File: config.mk
export PLATFORM = asap7
export DESIGN_NAME = neuron_layer_scheduler_flat
export DESIGN_NICKNAME = d
export VERILOG_FILES = /design/src/rtl/neuron_layer_scheduler_if.sv /design/src/rtl/neuron_layer_scheduler.sv /design/src/flat_wrapper.sv
export SDC_FILE = /design/constraint.sdc
export NUM_CORES = 1
export LEC_CHECK = 0
export BUFFER_PORTS_ARGS = -buffer_cell BUFx2_ASAP7_75t_R
export CORE_UTILIZATION = 50
export CORNER = BC
export DETAILED_ROUTE_END_ITERATION = 12
export GPL_ROUTABILITY_DRIVEN = 0
export GPL_TIMING_DRIVEN = 0
export PLACE_DENSITY = 0.77
export SLEW_MARGIN = 5
export SYNTH_ARGS = -nofsm -noshare
export SYNTH_HDL_FRONTEND = slang
export SYNTH_SLANG_ARGS = --single-unit
File: constraint.sdc
# times in ps, capacitances in fF
create_clock -name clk -period 180 [get_ports clk]
set_input_delay 0 -clock clk [delete_from_list [all_inputs] [get_ports clk]]
set_output_delay 0 -clock clk [all_outputs]
set_load 2 [all_outputs]
File: src/rtl/neuron_layer_scheduler_if.sv
// Layer-scheduler bundle: start/status, datapath issue port, and result stream.
interface neuron_layer_scheduler_if #(
  parameter int IDX_W = 4
);
  logic             start;
  logic             busy;
  logic             issue_valid;
  logic [IDX_W-1:0] issue_idx;
  logic [31:0]      dp_result;
  logic             res_valid;
  logic [IDX_W-1:0] res_idx;
  logic [31:0]      res_data;
  logic             done;
  logic             start_err;

  modport slave (
    input  start, dp_result,
    output busy, issue_valid, issue_idx, res_valid, res_idx, res_data, done, start_err
  );

  modport master (
    output start, dp_result,
    input  busy, issue_valid, issue_idx, res_valid, res_idx, res_data, done, start_err
  );
endinterface

File: src/rtl/neuron_layer_scheduler.sv
// Time-multiplexes NUM_NEURONS neurons onto one fixed-latency datapath and
// re-associates each datapath output with its neuron index via a tag pipeline.
module neuron_layer_scheduler #(
  parameter int NUM_NEURONS = 10,
  parameter int LATENCY     = 6,
  parameter int IDX_W       = 4
) (
  input  logic                      clk,
  input  logic                      rst,
  neuron_layer_scheduler_if.slave   lyr
);

  typedef enum logic [1:0] {IDLE, ISSUE, DRAIN} state_t;

  localparam logic [IDX_W-1:0] LAST_IDX = IDX_W'(NUM_NEURONS - 1);

  state_t           state_q;
  logic [IDX_W-1:0] cnt_q;
  logic             issue_valid_q;
  logic             busy_q;
  logic             start_err_q;
  logic             res_valid_q;
  logic             done_q;
  logic [IDX_W-1:0] res_idx_q;
  logic [31:0]      res_data_q;

  logic [LATENCY-1:0] tag_vld_q;
  logic [IDX_W-1:0]   tag_idx_q [LATENCY];

  logic tag_hit;
  logic tag_last;

  assign tag_hit  = tag_vld_q[LATENCY-1];
  assign tag_last = tag_hit && (tag_idx_q[LATENCY-1] == LAST_IDX);

  // Tag indices only matter when their valid bit is set, so they carry no reset.
  always_ff @(posedge clk) begin
    tag_idx_q[0] <= cnt_q;
    for (int i = 1; i < LATENCY; i++) begin
      tag_idx_q[i] <= tag_idx_q[i-1];
    end
  end

  always_ff @(posedge clk or posedge rst) begin
    if (rst) begin
      state_q       <= IDLE;
      cnt_q         <= '0;
      issue_valid_q <= 1'b0;
      busy_q        <= 1'b0;
      start_err_q   <= 1'b0;
      res_valid_q   <= 1'b0;
      done_q        <= 1'b0;
      res_idx_q     <= '0;
      res_data_q    <= '0;
      tag_vld_q     <= '0;
    end else begin
      tag_vld_q[0] <= issue_valid_q;
      for (int i = 1; i < LATENCY; i++) begin
        tag_vld_q[i] <= tag_vld_q[i-1];
      end

      res_valid_q <= tag_hit;
      done_q      <= tag_last;
      if (tag_hit) begin
        res_idx_q  <= tag_idx_q[LATENCY-1];
        res_data_q <= lyr.dp_result;
      end

      start_err_q <= lyr.start && (state_q != IDLE);

      case (state_q)
        IDLE: begin
          if (lyr.start) begin
            state_q       <= ISSUE;
            cnt_q         <= '0;
            issue_valid_q <= 1'b1;
            busy_q        <= 1'b1;
          end
        end
        ISSUE: begin
          if (cnt_q == LAST_IDX) begin
            state_q       <= DRAIN;
            issue_valid_q <= 1'b0;
          end else begin
            cnt_q <= cnt_q + IDX_W'(1);
          end
        end
        DRAIN: begin
          // Leaving on the final result's tag lets a start in the done cycle be taken.
          if (tag_last) begin
            state_q <= IDLE;
            busy_q  <= 1'b0;
          end
        end
        default: begin
          state_q       <= IDLE;
          issue_valid_q <= 1'b0;
          busy_q        <= 1'b0;
        end
      endcase
    end
  end

  assign lyr.busy        = busy_q;
  assign lyr.issue_valid = issue_valid_q;
  assign lyr.issue_idx   = cnt_q;
  assign lyr.res_valid   = res_valid_q;
  assign lyr.res_idx     = res_idx_q;
  assign lyr.res_data    = res_data_q;
  assign lyr.done        = done_q;
  assign lyr.start_err   = start_err_q;

endmodule

File: src/flat_wrapper.sv
// flat-port wrapper written by rule: the top's interface ports become plain ports
module neuron_layer_scheduler_flat 
#(
  parameter int NUM_NEURONS = 10,
  parameter int LATENCY     = 6,
  parameter int IDX_W       = 4
)
  (clk, rst, lyr_start, lyr_dp_result, lyr_busy, lyr_issue_valid, lyr_issue_idx, lyr_res_valid, lyr_res_idx, lyr_res_data, lyr_done, lyr_start_err);
  neuron_layer_scheduler_if #(.IDX_W(IDX_W)) lyr_i ();
  input  logic clk;
  input  logic rst;
  input wire logic [$bits(lyr_i.start)-1:0] lyr_start;
  input wire logic [$bits(lyr_i.dp_result)-1:0] lyr_dp_result;
  output wire logic [$bits(lyr_i.busy)-1:0] lyr_busy;
  output wire logic [$bits(lyr_i.issue_valid)-1:0] lyr_issue_valid;
  output wire logic [$bits(lyr_i.issue_idx)-1:0] lyr_issue_idx;
  output wire logic [$bits(lyr_i.res_valid)-1:0] lyr_res_valid;
  output wire logic [$bits(lyr_i.res_idx)-1:0] lyr_res_idx;
  output wire logic [$bits(lyr_i.res_data)-1:0] lyr_res_data;
  output wire logic [$bits(lyr_i.done)-1:0] lyr_done;
  output wire logic [$bits(lyr_i.start_err)-1:0] lyr_start_err;
  assign lyr_i.start = lyr_start;
  assign lyr_i.dp_result = lyr_dp_result;
  assign lyr_busy = lyr_i.busy;
  assign lyr_issue_valid = lyr_i.issue_valid;
  assign lyr_issue_idx = lyr_i.issue_idx;
  assign lyr_res_valid = lyr_i.res_valid;
  assign lyr_res_idx = lyr_i.res_idx;
  assign lyr_res_data = lyr_i.res_data;
  assign lyr_done = lyr_i.done;
  assign lyr_start_err = lyr_i.start_err;
  neuron_layer_scheduler #(.NUM_NEURONS(NUM_NEURONS), .LATENCY(LATENCY), .IDX_W(IDX_W)) u_core (.clk(clk), .rst(rst), .lyr(lyr_i));
endmodule
; Word level (Yosys, flattened, before mapping)
; Memories as Yosys holds them, arrays and structs flattened.
; Cells that the tools add are included.
[op_classes]
addsub = 1
shifts = 0
n_div = 0
n_mul = 0
n_lt_le_gt_ge = 0
reduce_logical = 9
bitwise_logic = 2
eq_ne = 8
muxes = 12
[ops]
columns = cell, count
row1 = $reduce_and A3 Y1, 4
row2 = $eq A4 B4 Y1 const B, 2
row3 = $mux W4, 2
row4 = $pmux W4 S2, 1
row5 = $mux W2, 3
row6 = $pmux W1 S3, 2
row7 = $pmux W2 S3, 1
row8 = $add A4 B1 Y4 const B, 1
row9 = $ne A2 B1 Y1 const B, 2
row10 = $ne A2 B2 Y1 const B, 2
row11 = $reduce_bool A2 Y1, 2
row12 = $mux W1, 3
row13 = $eq A2 B1 Y1 const B, 1
row14 = $eq A2 B2 Y1 const B, 1
row15 = $logic_and A1 B1 Y1, 2
row16 = $logic_not A2 Y1, 1
row17 = $not A1 Y1, 2
[word_totals]
n_memories = 1
out_inout_bits = 45
register_bits = 53
latch_bits = 0
in_bits = 35
elab_cells = 43
romBits = 0
ram_bits = 24
[memory_table]
columns = memory, words, width, read_ports, rd_ports_with_merged_regs, write_ports, line_no
row1 = u_core.tag_idx_q, 6, 4, 6, 0, 6, neuron_layer_scheduler.sv:28  ; logic [IDX_W-1:0] tag_idx_q [LATENCY];

; Longest topological paths before layout
; Gate-level depths: netlist (run 1).
[depth]
word_depth = 4
mapped_depth = 4
depth_no_buf = 4

; Least setup slack after synthesis (run 1)
; Ideal clock, no wire load.
[synth_timing]
kind = register to register
startpoint = register u_core.state_q[0]
endpoint = register u_core.cnt_q[3], in the netlist u_core.lyr.issue_idx[3]
required_time_ps = 165.2
arrival_time_ps = 140.3
setup_ps = 14.8
synth_period_minus_slack_ps = 155.1
path_buffers = 0
slack_ps = 24.9
stages_incl_launch_ff = 5
path_cell_list = DFFASRHQNx1 -> INVx1 -> OA211x2 -> AND5x1 -> AO221x2
[synth_via]
elab_chain_len = 3
word_cells_on_any_way = 7
cone_classes = eq/ne: 3 / mux: 1 / reduce/logical: 3
[synth_rtl]
columns = item, line_no
row1 = from (decl), neuron_layer_scheduler.sv:17  ; state_t state_q;
row2 = from (signal assigned), neuron_layer_scheduler.sv:46  ; state_q <= IDLE;
row3 = from (signal assigned), neuron_layer_scheduler.sv:74  ; state_q <= ISSUE;
row4 = from (signal assigned), neuron_layer_scheduler.sv:82  ; state_q <= DRAIN;
row5 = $eq A2 B1 Y1 or $logic_not A2 Y1 (tied branches), neuron_layer_scheduler.sv:71  ; case (state_q)
row6 = $ne A2 B2 Y1 (no source line) or $reduce_bool A2 Y1 (tied branches), n/a
row7 = $reduce_and A3 Y1 (no source line), n/a
row8 = to (signal assigned), neuron_layer_scheduler.sv:85  ; cnt_q <= cnt_q + IDX_W'(1);
row9 = to (decl), neuron_layer_scheduler.sv:18  ; logic [IDX_W-1:0] cnt_q;
; Parallel ways exist; a longest one is shown, timed or not.
; A chain may end at the register's enable or synchronous reset.

; Worst setup path in the final report (run 1)
; Same ends and word-level chain as after synthesis.

==> results_dict.tcl, run 1 <==
set metrics [dict create \
    die_h_microns 10.9 \
    clk_latency_ps 48 \
    layout-drive-gt1-share_pct 51.6 \
    power.density_mw_per_mm2 43300 \
    netSwitchingFraction_pct 32.4 \
    fin_crit_sh_pct 92.5 \
    vias 3371 \
    p_sw_mw 0.872 \
    io_buffer_count 79 \
    fp.coreArea_sq_um 77.0 \
    finalHoldViolCount 0 \
    status "completed" \
    multi_input_area_sq_um 8.97 \
    drc_errors 0 \
    synth_warnings 1 \
    maxSlewViolCount 0 \
    pwr-share-clk_pct 18.0 \
    worstSetupStartpointType "register" \
    rsz0062_at_grt "false" \
    synth_area_leaders "DFFASRHQNx1 (50%), DFFHQNx1 (17%), INVx1 (8.5%)" \
    r2r-start "u_core.state_q[0]$_DFFE_PP0P_" \
    max_freq_mhz 6010 \
    grt_first_pass_wirelength_mm 1.40 \
    synth_area_sq_um 40.0 \
    nFillCells 314 \
    rr_worst_depth 4 \
    cts_root_buf "BUFx2" \
    grt_start_max_net_pins 22 \
    setup_viol 0 \
    cts_setup_buffers 0 \
    yosysUniqueCellTypes 18 \
    cts_sinks 77 \
    num_antenna_cells 0 \
    cts_max_level 3 \
    numCtsBuffers 9 \
    synth-main-ff-cell "DFFASRHQNx1" \
    vdd_drop_max_uv 10900 \
    drt_pass1_iterations 2 \
    period_minus_slack_ps 167 \
    hold-path-endpoint "u_core.lyr.res_data[20]$_DFFE_PP0P_" \
    clock_path_buffers 2 \
    core.rowCount 32 \
    worst_slew_pin_slew_ps 49.7 \
    hold_depth 5 \
    nNetsFinal 576 \
    wire_per_inst_microns 1.64 \
    dp_hpwl_microns 513 \
    path_max_fanout 8 \
    holdWs_ps 0.736 \
    internal_power_mw 1.82 \
    synth_area_leader_cell "DFFASRHQNx1" \
    leakagePower_nw 29.9 \
    power_frac_comb_pct 38.6 \
    regArea_sq_um 27.1 \
    wirelength_microns 999 \
    worst_ep_arrival_time_ps 202 \
    synth_top_cell_area_share_pct 50.2 \
    worstHoldStart "lyr_dp_result[20]" \
    drv_cap 0 \
    skew_ps 4.78 \
    synth_cells 262 \
    cts_tree "done" \
    die_area_sq_um 120 \
    end_kind "register" \
    start_util_pct 52.0 \
    r2r_end "u_core.lyr.issue_idx[3]$_DFFE_PP0P_" \
    vias_per_cell 5.53 \
    grt_use_total_pct 8.96 \
    relSlewSlack_pct 84.5 \
    synthTopCellsByCount "INVx1 (78), DFFASRHQNx1 (53), AO21x1 (38), AND2x2 (34), DFFHQNx1 (24)" \
    die_x_microns 10.9 \
    drtIter0Drc 50 \
    async_flop_share_pct 68.8 \
    io_pins 80 \
    p_seq_share_pct 43.3 \
    r2r_slack_ps 13 \
    cp.required_ps 215 \
    setup_tns_ps 0 \
    critPathKind "register to register" \
    yosysSeqAreaShare_pct 67.7 \
    ant_nets 0 \
    hp-class "primary input to register" \
    synthToLayoutAreaGrowth_pct 55.5 \
    grt_pass1_vias 3119 \
    post_cts_resize_count 0 \
    clkTransAtPathRegs_ps 30 \
    grt-ovfl-total 0 \
    p_total_mw 2.69 \
    yosysMostFrequentCell "INVx1" \
    ys_seq_elements 77 \
    syn_area_per_cell_sq_um 0.153 \
]
repair_timing:
| action | 4_1_cts | 5_1_grt |
|---|---|---|
| hold buffers | 102 | 33 |
| endpoints found under the setup margin | 0 | 0 |
| hold endpoints to repair | 51 | 51 |
cell type report:
type                            count  area share, %
Multi-Input combinational cell     99           14.4
Timing Repair Buffer              216           25.9
Clock buffer                       12           2.62
Clock inverter                      4          0.515
Sequential cell                    77           43.5
Tie cell                           53           3.72
Inverter                           78           5.48
Tap cell                           64           3.00
Buffer                              7          0.820
cell families (layout without fill, tap and decap cells):
kind of cell,after synthesis,count (layout),share of synthesized area (%)
AO/OA/AOI/OAI,48,48,11.1
buffers and inverters,85,317,9.80
flip-flops,77,77,67.7
other,1,53,0.109
AND/OR/NAND/NOR,51,51,11.3
metal layers:
metal | routed length [microns] | GRT usage (%) | up-vias
M1 | - | - | 1276
M2 | 301 | 18.2 | 1801
M3 | 560 | 19.2 | 246
M4 | 96 | 2.59 | 48
M5 | 40 | 3.80 | 0
M6 | 0 | 0 | 0
M7 | 0 | 0 | -
critical path, stage by stage (launching register included):
cell         delay (ps)
DFFASRHQNx1          62
INVx1                18
OA211x2              27
AND5x1               31
AO221x2              17
registers in the layout (all words and copies together), names as in the netlist:
register / count
u_core.lyr.start_err: 1
u_core.lyr.issue_valid: 1
u_core.lyr.res_valid: 1
u_core.lyr.busy: 1
u_core.tag_vld_q: 6
u_core.lyr.res_idx: 4
u_core.lyr.res_data: 32
u_core.tag_idx_q: 24
u_core.lyr.done: 1
u_core.lyr.issue_idx: 4
u_core.state_q: 2
how the worst max path moves through the flow:
stage | depth (start not counted) | end | startpoint
floorplan | 4 | u_core.lyr.issue_idx[3]$_DFFE_PP0P_ | u_core.state_q[0]$_DFFE_PP0P_
CTS | 4 | u_core.lyr.issue_idx[3]$_DFFE_PP0P_ | u_core.state_q[0]$_DFFE_PP0P_
global placement | 4 | u_core.lyr.issue_idx[3]$_DFFE_PP0P_ | u_core.state_q[0]$_DFFE_PP0P_
detailed placement | 4 | u_core.lyr.issue_idx[3]$_DFFE_PP0P_ | u_core.state_q[0]$_DFFE_PP0P_
finish | 4 | u_core.lyr.issue_idx[3]$_DFFE_PP0P_ | u_core.state_q[0]$_DFFE_PP0P_
global route | 4 | u_core.lyr.issue_idx[3]$_DFFE_PP0P_ | u_core.state_q[0]$_DFFE_PP0P_
cell usage in the layout, fill, tap and decap left out:
master       Yosys  layout
NOR2x1           1       1
OR4x1            1       1
INVx5            0       1
AND3x1           3       3
AND5x1           1       1
AO221x2          1       1
AND2x2          34      34
TIEHIx1          1      53
BUFx4            0       1
OA21x2           5       5
DFFASRHQNx1     53      53
BUFx12f          0       2
BUFx24           0       2
INVx3            0       3
OR2x2            2       2
OR3x1            3       3
AO21x1          38      38
OA211x2          1       1
BUFx2            7     230
INVx1           78      78
AO32x1           3       3
NAND2x1          6       6
DFFHQNx1        24      24
through the flow:
stage	std cells	area, sq um	util [%]	setup WS, ps
CTS	577	59.8	77.7	14.4
global route	610	62.2	80.9	9.52
global placement	457	49.9	64.8	20.2
floorplan	314	42.3	-	24.9
finish	610	62.2	80.9	13.5
detailed placement	459	50.4	65.5	18.0
power by group through the flow:
stage / logic, mW / registers [mW] / clock network [mW]
6_report: 1.04 / 1.17 / 0.486
5_1_grt: 1.08 / 1.18 / 0.505
4_1_cts: 0.999 / 1.16 / 0.480
3_5_place_dp: 0.860 / 1.19 / 0
3_3_place_gp: 0.844 / 1.18 / 0
2_1_floorplan: 0.618 / 1.17 / 0
No activity file was read; power rests on OpenSTA's default activity.
==> inputs of run 2 (changes only) <==
--- a/config.mk
+++ b/config.mk
@@ -6,11 +6,13 @@
 export NUM_CORES = 1
 export LEC_CHECK = 0
 export BUFFER_PORTS_ARGS = -buffer_cell BUFx2_ASAP7_75t_R
+export CORE_ASPECT_RATIO = 0.9
 export CORE_UTILIZATION = 50
 export CORNER = BC
 export DETAILED_ROUTE_END_ITERATION = 12
 export GPL_ROUTABILITY_DRIVEN = 0
 export GPL_TIMING_DRIVEN = 0
+export MAX_ROUTING_LAYER = M5
 export PLACE_DENSITY = 0.77
 export SLEW_MARGIN = 5
 export SYNTH_ARGS = -nofsm -noshare
==> run 2 against run 1 <==
  * Combinational power about the same
  * Clock-buffer cell count decreased by 1
  * Register-to-register slack about the same
  * Clock skew decreased by 1.1 ps
  * Setup slack got worse by 0.56 ps
  * Core utilization decreased by 2.5 points
  * Final cell count decreased by 0.16%
  * Hold slack improved by 9.2 ps
  * Clock power decreased by 25%
  * Design area decreased by 0.94%
  * Via count decreased by 4.2%
  * Critical path type unchanged
==> results_dict.tcl, run 2 (same netlist as run 1, synthesis figures left out) <==
set metrics [dict create \
    skew_ps 3.68 \
    fin_crit_sh_pct 92.8 \
    wire_per_inst_microns 1.46 \
    hp-class "primary input to register" \
    crit_chain "INVx1 -> OA211x2 -> NOR2x1 -> AO221x2" \
    cts_max_level 3 \
    rsz0062_at_grt "false" \
    nFillCells 343 \
    cp_top_family "compound AO/OA/AOI/OAI gates" \
    die_x_microns 11.4 \
    drtIter0Drc 72 \
    drv_cap 0 \
    leakagePower_nw 29.2 \
    vdd_drop_max_uv 10500 \
    p_total_mw 2.56 \
    setup_viol 0 \
    num_antenna_cells 0 \
    vias_per_cell 5.30 \
    regArea_sq_um 27.1 \
    stdcell_area_sq_um 61.7 \
    critPathBufInv 1 \
    cts_sinks 77 \
    fp.coreArea_sq_um 78.6 \
    ant_nets 0 \
    setup_tns_ps 0 \
    drc_errors 0 \
    cts_tree "done" \
    grt_first_pass_wirelength_mm 1.36 \
    grt_pass1_vias 3082 \
    maxSlewViolCount 0 \
    layout_commonest_cell "BUFx2" \
    status "completed" \
    hold-path-endpoint "u_core.lyr.res_data[2]$_DFFE_PP0P_" \
    final_cell_mix "BUFx2 (232), INVx1 (78), DFFASRHQNx1 (53), TIEHIx1 (53), AO21x1 (38)" \
    largest_reg_flops 32 \
    clk_latency_ps 47 \
    clkTransAtPathRegs_ps 28 \
    max_freq_mhz 5990 \
    synthToLayoutAreaGrowth_pct 54.1 \
    multi_input_area_sq_um 8.97 \
    instances_no_fill 609 \
    clock_path_buffers 2 \
    nNetsFinal 577 \
    rr_worst_depth 4 \
    power.density_mw_per_mm2 41500 \
    io_buffer_count 79 \
    place_ws_ps 18.8 \
    worstHoldStart "lyr_dp_result[2]" \
    die_h_microns 10.5 \
    vias 3230 \
    layout-drive-gt1-share_pct 51.7 \
    hold_depth 6 \
    finalHoldViolCount 0 \
    finalWorstSetupSlack_ps 12.9 \
    slowest_delay_ps 61 \
    numCtsBuffers 9 \
    end_kind "register" \
    drt_pass1_iterations 3 \
    critPathSlowestCell "DFFASRHQNx1" \
    dp_cells 457 \
    worst_slew_pin_slew_ps 49.1 \
    wirelength_microns 889 \
    holdWs_ps 9.90 \
    die_area_sq_um 120 \
    start_util_pct 50.9 \
    path_max_fanout 8 \
    grt_use_total_pct 11.3 \
    grt-ovfl-total 0 \
    period_minus_slack_ps 167 \
    final_util_pct 78.4 \
    relSlewSlack_pct 84.7 \
    worst_ep_arrival_time_ps 201 \
    r2r-start "u_core.state_q[0]$_DFFE_PP0P_" \
    cts_root_buf "BUFx2" \
    r2r_end "u_core.lyr.issue_idx[3]$_DFFE_PP0P_" \
    postPlaceCellArea_sq_um 50.4 \
    worstSetupStartpointType "register" \
    dp_hpwl_microns 504 \
    cp.required_ps 214 \
    r2r_slack_ps 13 \
    io_pins 80 \
    grt_start_max_net_pins 22 \
    critPathKind "register to register" \
    core.rowCount 31 \
]
## run 2: worst max-delay path by stage
stage / start / to / slack [ps] / depth (start not counted)
6_report: u_core.state_q[0]$_DFFE_PP0P_ / u_core.lyr.issue_idx[3]$_DFFE_PP0P_ / 13 / 4
3_5_place_dp: u_core.state_q[0]$_DFFE_PP0P_ / u_core.lyr.issue_idx[3]$_DFFE_PP0P_ / 19 / 4
3_3_place_gp: u_core.state_q[0]$_DFFE_PP0P_ / u_core.lyr.issue_idx[3]$_DFFE_PP0P_ / 20 / 4
5_1_grt: u_core.state_q[0]$_DFFE_PP0P_ / u_core.lyr.issue_idx[3]$_DFFE_PP0P_ / 9 / 4
4_1_cts: u_core.state_q[0]$_DFFE_PP0P_ / u_core.lyr.issue_idx[3]$_DFFE_PP0P_ / 14 / 4
2_1_floorplan: u_core.state_q[0]$_DFFE_PP0P_ / u_core.lyr.issue_idx[3]$_DFFE_PP0P_ / 25 / 4
## run 2: routing by layer
metal  global-route usage, %  vias up  wire length (microns)
M7                         -        -                      0
M6                         -        0                      0
M5                      3.94        0                     40
M4                      2.66       53                     84
M3                      18.2      229                    458
M2                      17.6     1670                    305
M1                         -     1278                      -
## run 2: report_power, final
group / total, mW / switching (mW) / leakage (nW) / internal, mW
Sequential: 1.16 / 0.115 / 9.99 / 1.05
Combinational: 1.03 / 0.501 / 18.3 / 0.532
Clock: 0.363 / 0.232 / 0.973 / 0.130
## run 2: tightest hold or removal path, cell delays in order
cell and delay, ps:
BUFx2 10, BUFx2 12, BUFx2 12, BUFx2 12, AO21x1 13, BUFx2 12
## run 2: layout make-up
| type | instances | share of cell area (%) |
|---|---|---|
| tie | 53 | 3.76 |
| inverter | 78 | 5.53 |
| sequential | 77 | 43.9 |
| tap | 62 | 2.93 |
| buffer | 7 | 0.828 |
| clock inverter | 5 | 0.686 |
| multi-input combinational | 99 | 14.5 |
| clock buffer | 11 | 1.56 |
| timing repair buffer | 217 | 26.2 |
## run 2: repair_timing
item                                    4_1_cts  5_1_grt
endpoints found under the hold margin        51       52
resized for setup                             0        0
endpoints found under the setup margin        0        0
hold buffers                                102       34
setup buffers                                 0        0
